## src/rtl/uart_alu_ctrl_if.sv

```systemverilog
// Purpose: bundles the uart_rx / ALU / uart_tx facing signals of the sequencer.
// Latency: none, wiring only.
// Backpressure: none; rx and tx sides are 1-cycle strobes with no ready signal.
interface uart_alu_ctrl_if #(
  parameter int NB_DATA = 8,
  parameter int NB_OP   = 6
);
  logic [NB_DATA-1:0] i_rx_data;
  logic               i_rx_done;
  logic [NB_DATA-1:0] i_alu_result;
  logic               i_tx_done;
  logic [NB_DATA-1:0] o_data_a;
  logic [NB_DATA-1:0] o_data_b;
  logic [NB_OP-1:0]   o_op;
  logic [NB_DATA-1:0] o_tx_data;
  logic               o_tx_start;
  logic               o_busy;
  logic [1:0]         o_err;

  // Sequencer side.
  modport master (
    input  i_rx_data, i_rx_done, i_alu_result, i_tx_done,
    output o_data_a, o_data_b, o_op, o_tx_data, o_tx_start, o_busy, o_err
  );

  // UART/ALU environment side.
  modport slave (
    output i_rx_data, i_rx_done, i_alu_result, i_tx_done,
    input  o_data_a, o_data_b, o_op, o_tx_data, o_tx_start, o_busy, o_err
  );
endinterface

```

## src/rtl/uart_alu_ctrl.sv

```systemverilog
// Purpose: collects A, B, opcode bytes from uart_rx, latches the ALU result, launches uart_tx.
// Latency: o_tx_start fires 2 cycles after the opcode strobe.
// Backpressure: none; bytes arriving while a result is in flight are dropped and flagged.
module uart_alu_ctrl #(
  parameter int NB_DATA        = 8,
  parameter int NB_OP          = 6,
  parameter int TIMEOUT_CYCLES = 1000000
) (
  input logic            clk,
  input logic            i_rst,
  uart_alu_ctrl_if.master bus
);
  localparam int NB_TMR = $clog2(TIMEOUT_CYCLES + 1);
  localparam logic [NB_TMR-1:0] TMR_LAST = NB_TMR'(TIMEOUT_CYCLES - 1);

  typedef enum logic [2:0] {
    S_IDLE, S_WAIT_B, S_WAIT_OP, S_EXEC, S_SEND, S_WAIT_TX
  } state_t;

  state_t             r_state, w_state_nxt;
  logic [NB_TMR-1:0]  r_timer, w_timer_nxt;
  logic [NB_DATA-1:0] r_data_a, r_data_b, r_tx_data;
  logic [NB_OP-1:0]   r_op;
  logic [1:0]         r_err;
  logic               w_ld_a, w_ld_b, w_ld_op, w_ld_tx;
  logic               w_timeout, w_overrun, w_waiting;

  // State register; reset drops straight back to IDLE even mid-transfer.
  always_ff @(posedge clk or negedge i_rst) begin
    if (!i_rst) begin
      r_state <= S_IDLE;
      r_timer <= '0;
    end else begin
      r_state <= w_state_nxt;
      r_timer <= w_timer_nxt;
    end
  end

  // Next state, inter-byte timer and load enables. A byte on the timeout
  // cycle takes priority, so the timeout only fires when no byte arrives.
  always_comb begin
    w_state_nxt = r_state;
    w_timer_nxt = '0;
    w_ld_a      = 1'b0;
    w_ld_b      = 1'b0;
    w_ld_op     = 1'b0;
    w_ld_tx     = 1'b0;
    w_waiting   = (r_state == S_WAIT_B) || (r_state == S_WAIT_OP);
    w_timeout   = w_waiting && !bus.i_rx_done && (r_timer == TMR_LAST);
    w_overrun   = bus.i_rx_done &&
                  ((r_state == S_EXEC) || (r_state == S_SEND) || (r_state == S_WAIT_TX));
    if (w_waiting && !bus.i_rx_done && !w_timeout) begin
      w_timer_nxt = r_timer + NB_TMR'(1);
    end
    case (r_state)
      S_IDLE: begin
        if (bus.i_rx_done) begin
          w_ld_a      = 1'b1;
          w_state_nxt = S_WAIT_B;
        end
      end
      S_WAIT_B: begin
        if (bus.i_rx_done) begin
          w_ld_b      = 1'b1;
          w_state_nxt = S_WAIT_OP;
        end else if (w_timeout) begin
          w_state_nxt = S_IDLE;
        end
      end
      S_WAIT_OP: begin
        if (bus.i_rx_done) begin
          w_ld_op     = 1'b1;
          w_state_nxt = S_EXEC;
        end else if (w_timeout) begin
          w_state_nxt = S_IDLE;
        end
      end
      S_EXEC: begin
        w_ld_tx     = 1'b1;
        w_state_nxt = S_SEND;
      end
      S_SEND: begin
        w_state_nxt = S_WAIT_TX;
      end
      S_WAIT_TX: begin
        if (bus.i_tx_done) begin
          w_state_nxt = S_IDLE;
        end
      end
      default: begin
        w_state_nxt = S_IDLE;
      end
    endcase
  end

  // Operand, opcode and result holding registers plus sticky error flags.
  always_ff @(posedge clk or negedge i_rst) begin
    if (!i_rst) begin
      r_data_a  <= '0;
      r_data_b  <= '0;
      r_op      <= '0;
      r_tx_data <= '0;
      r_err     <= '0;
    end else begin
      if (w_ld_a)    r_data_a  <= bus.i_rx_data;
      if (w_ld_b)    r_data_b  <= bus.i_rx_data;
      if (w_ld_op)   r_op      <= bus.i_rx_data[NB_OP-1:0];
      if (w_ld_tx)   r_tx_data <= bus.i_alu_result;
      if (w_timeout) r_err[0]  <= 1'b1;
      if (w_overrun) r_err[1]  <= 1'b1;
    end
  end

  assign bus.o_data_a   = r_data_a;
  assign bus.o_data_b   = r_data_b;
  assign bus.o_op       = r_op;
  assign bus.o_tx_data  = r_tx_data;
  assign bus.o_tx_start = (r_state == S_SEND);
  assign bus.o_busy     = (r_state != S_IDLE);
  assign bus.o_err      = r_err;
endmodule

```

## src/flat_wrapper.sv

```systemverilog
// flat-port wrapper written by rule: the top's interface ports become plain ports
module uart_alu_ctrl_flat 
#(
  parameter int NB_DATA        = 8,
  parameter int NB_OP          = 6,
  parameter int TIMEOUT_CYCLES = 1000000
)
  (clk, i_rst, bus_i_rx_data, bus_i_rx_done, bus_i_alu_result, bus_i_tx_done, bus_o_data_a, bus_o_data_b, bus_o_op, bus_o_tx_data, bus_o_tx_start, bus_o_busy, bus_o_err);
  uart_alu_ctrl_if #(.NB_DATA(NB_DATA), .NB_OP(NB_OP)) bus_i ();
  input logic clk;
  input logic i_rst;
  input wire logic [$bits(bus_i.i_rx_data)-1:0] bus_i_rx_data;
  input wire logic [$bits(bus_i.i_rx_done)-1:0] bus_i_rx_done;
  input wire logic [$bits(bus_i.i_alu_result)-1:0] bus_i_alu_result;
  input wire logic [$bits(bus_i.i_tx_done)-1:0] bus_i_tx_done;
  output wire logic [$bits(bus_i.o_data_a)-1:0] bus_o_data_a;
  output wire logic [$bits(bus_i.o_data_b)-1:0] bus_o_data_b;
  output wire logic [$bits(bus_i.o_op)-1:0] bus_o_op;
  output wire logic [$bits(bus_i.o_tx_data)-1:0] bus_o_tx_data;
  output wire logic [$bits(bus_i.o_tx_start)-1:0] bus_o_tx_start;
  output wire logic [$bits(bus_i.o_busy)-1:0] bus_o_busy;
  output wire logic [$bits(bus_i.o_err)-1:0] bus_o_err;
  assign bus_i.i_rx_data = bus_i_rx_data;
  assign bus_i.i_rx_done = bus_i_rx_done;
  assign bus_i.i_alu_result = bus_i_alu_result;
  assign bus_i.i_tx_done = bus_i_tx_done;
  assign bus_o_data_a = bus_i.o_data_a;
  assign bus_o_data_b = bus_i.o_data_b;
  assign bus_o_op = bus_i.o_op;
  assign bus_o_tx_data = bus_i.o_tx_data;
  assign bus_o_tx_start = bus_i.o_tx_start;
  assign bus_o_busy = bus_i.o_busy;
  assign bus_o_err = bus_i.o_err;
  uart_alu_ctrl #(.NB_DATA(NB_DATA), .NB_OP(NB_OP), .TIMEOUT_CYCLES(TIMEOUT_CYCLES)) u_core (.clk(clk), .i_rst(i_rst), .bus(bus_i));
endmodule
```

## config.mk

```make
export PLATFORM = asap7
export DESIGN_NAME = uart_alu_ctrl_flat
export DESIGN_NICKNAME = d
export VERILOG_FILES = /design/src/rtl/uart_alu_ctrl_if.sv /design/src/rtl/uart_alu_ctrl.sv /design/src/flat_wrapper.sv
export SDC_FILE = /design/constraint.sdc
export NUM_CORES = 1
export LEC_CHECK = 0
export BUFFER_PORTS_ARGS = -buffer_cell BUFx2_ASAP7_75t_R
export CAP_MARGIN = 40
export CORE_MARGIN = 2
export CORE_UTILIZATION = 56
export CORNER = BC
export DETAILED_ROUTE_END_ITERATION = 8
export HOLD_SLACK_MARGIN = 6.0
export MAX_ROUTING_LAYER = M5
export PLACE_DENSITY_LB_ADDON = 0.12
export SYNTH_ARGS = -nofsm -noshare
export SYNTH_HDL_FRONTEND = slang
export SYNTH_SLANG_ARGS = --single-unit
```

## constraint.sdc

```tcl
# times in ps, capacitances in fF
create_clock -name clk -period 240 [get_ports clk]
set_clock_uncertainty 5 [all_clocks]
set_input_delay 48 -clock clk [delete_from_list [all_inputs] [get_ports clk]]
set_output_delay 48 -clock clk [all_outputs]
set_load 3 [all_outputs]
```

==> results.json <==
{
  "worst-r2r-cell-count": 5,
  "crit_type": "reg2reg",
  "gp_congestion": 0.6026,
  "track_usage_pct": 7.306,
  "max_freq_mhz": 4487,
  "drive_gt1_share_pct": 28.31,
  "postCtsHoldBufs": 1,
  "grt_max_degree": 34,
  "diodes": 0,
  "regToRegStartpoint": "u_core.r_timer[2]",
  "start_kind": "register",
  "post_cts_resized": 0,
  "numPortBuffers": 53,
  "cap_violations": 0,
  "cts_buffers": 5,
  "r2r_slack_ps": 17,
  "dr.pass1.iters": 2,
  "grt_pass1_vias": 2284,
  "syn_area_per_cell_um2": 0.1483,
  "hold_viol": 0,
  "hold_start": "bus_i_alu_result[5]",
  "path_clk_slew_ps": 36,
  "die_h_um": 12.30,
  "avgViaCountPerCell": 5.989,
  "root_buffer": "BUFx2",
  "num_vias": 2623,
  "min_to": "u_core.bus.o_tx_data[5]",
  "critical-path-max-stage-delay_ps": 54,
  "ys_ff_latch": 55,
  "grt_overflow": 0,
  "final_common_cell": "BUFx2",
  "initial_utilization_pct": 57.98,
  "io_pins": 54,
  "num_rows": 30,
  "yosys_warnings": 1,
  "synth_top_area_share_pct": 54.08,
  "synth_seq_area_share_pct": 54.08,
  "cts_tree": "built",
  "path_buf_inv": 1,
  "rsz0062_at_grt": "no",
  "area_growth_pct": 22.88,
  "dpl_cell_area_um2": 46.22,
  "whs_path_depth": 2,
  "netlist_area_um2": 38.55,
  "post-route-drc-count": 0,
  "synthTopCellsByArea": "DFFASRHQNx1 54%, AO21x1 7.5%, NOR2x1 6.6%",
  "fin_nets": 397,
  "final-seq-area_um2": 20.85,
  "status": "finished, final reports clean",
  "ys_types": 23,
  "ir_drop_v": 0.005525,
  "crit_top_cell": "OR5x1",
  "slew_viol_final": 0,
  "hold_class": "in2reg",
  "cts_buffer_depth": 2,
  "path_cells": "OR5x1 -> OR5x1 -> BUFx3 -> OAI21x1 -> OA211x2",
  "grt_pass1_wl_um": 1122,
  "end_kind": "register",
  "slowest_stage": "DFFASRHQNx1",
  "slew_headroom_pct": 69.21,
  "startpoint": "u_core.r_timer[2]",
  "clk_latency_ps": 43,
  "timing.rr.end": "u_core.r_timer[13]",
  "die_x_um": 12.30,
  "leakage_nw": 20.35,
  "powerDensity_nw_per_um2": 28190,
  "finalInstanceArea_um2": 47.37,
  "drt_iter0_markers": 53,
  "fillers": 368,
  "coreArea_um2": 66.48,
  "h-tree-depth": 2,
  "postCtsSetupRepairBufs": 0,
  "cp_data_required_time_ps": 265,
  "postSynthCellCount": 260,
  "arrival_ps": 248,
  "synth_largest_area_cell": "DFFASRHQNx1",
  "routedWlPerCell_um": 1.603,
  "cp_top_family": "simple AND/OR/NAND/NOR gates",
  "cts.sinks": 55,
  "setup_viol": 0,
  "fin_util_pct": 71.25,
  "dpl.hpwl_um": 538.2,
  "die-area_um2": 151.2,
  "worst_slew_pin_slew_ps": 98.54,
  "routed_wl_um": 702,
  "setup_tns_ps": 0,
  "critPathMaxFanout": 17,
  "antenna_left": 0,
  "fin_crit_ps": 222.9,
  "finalCritPeriodShare_pct": 92.86,
  "final_cell_mix": "65 x BUFx2, 55 x DFFASRHQNx1, 55 x TIEHIx1, 45 x INVx1, 33 x AO21x1",
  "multi_input_area_um2": 14.39
}
-- sequential cells by signal (all words and copies together) (netlist names) --
| register | flops |
|---|---|
| u_core.bus.o_tx_data | 8 |
| u_core.bus.o_data_a | 8 |
| u_core.bus.o_err | 2 |
| u_core.bus.o_data_b | 8 |
| u_core.r_timer | 20 |
| u_core.bus.o_op | 6 |
| u_core.r_state | 3 |
-- where the power goes --
part | leakage (nW) | switching [W] | internal (W)
clock | 0.495 | 0.000109 | 0.0000568
sequential | 6.03 | 0.0000797 | 0.000438
combinational | 13.8 | 0.000343 | 0.000309
-- final cells by class --
type	count	share of cell area, %
multi-input cells	146	30.38
flip-flops and latches	55	44.01
clock inverters	1	0.2155
clock buffers	7	1.293
inverters	45	4.155
repair buffers	69	11.17
well taps	60	3.693
tie cells	55	5.078
-- through the flow --
stage          hold WS [ps]  cells  worst slack, ps  power (W)
6_report              9.422    438            17.14   0.001335
5_1_grt               6.021    438            13.28   0.001388
4_1_cts               8.609    433            18.93   0.001342
3_5_place_dp          33.10    424            23.51   0.001182
3_3_place_gp          32.16    424            26.90   0.001174
2_1_floorplan         26.10    314            19.01   0.001011
-- routing by layer --
metal	wire (um)	track usage, %
M7	0	-
M6	0	-
M5	44	2.142
M4	61	1.560
M3	327	10.44
M2	268	13.36
-- kinds of logic after synthesis --
| group | count (synthesis) | synth area share [%] |
|---|---|---|
| and+or+nand+nor | 84 | 19.86 |
| AOI/OAI and AO/OA | 58 | 15.81 |
| buffers and inverters | 58 | 8.472 |
| DFF | 55 | 54.08 |
| xor gates and xnor gates | 4 | 1.664 |
| other | 1 | 0.1135 |
-- Yosys cell counts (all sizes together) --
library cell  number
AND2               6
AND3              18
AO21              33
AO31               1
BUF               13
DFFASRHQN         55
INV               45
NAND2              6
NOR2              29
OA21               2
OA211              8
OA31               2
OAI21             12
OR2                5
OR3                7
OR4                7
OR5                6
TIEHI              1
XOR2               4
-- worst max-delay path by stage --
stage	endpoint	slack (ps)	cells past startpoint
floorplan	u_core.r_timer[10]	19	7
finish	u_core.r_timer[13]	17	5
detailed placement	u_core.r_timer[18]	24	5
CTS	u_core.r_timer[13]	19	5
global route	u_core.r_timer[15]	13	5
global placement	u_core.r_timer[18]	27	5
Power figures use the tool's default switching activity.
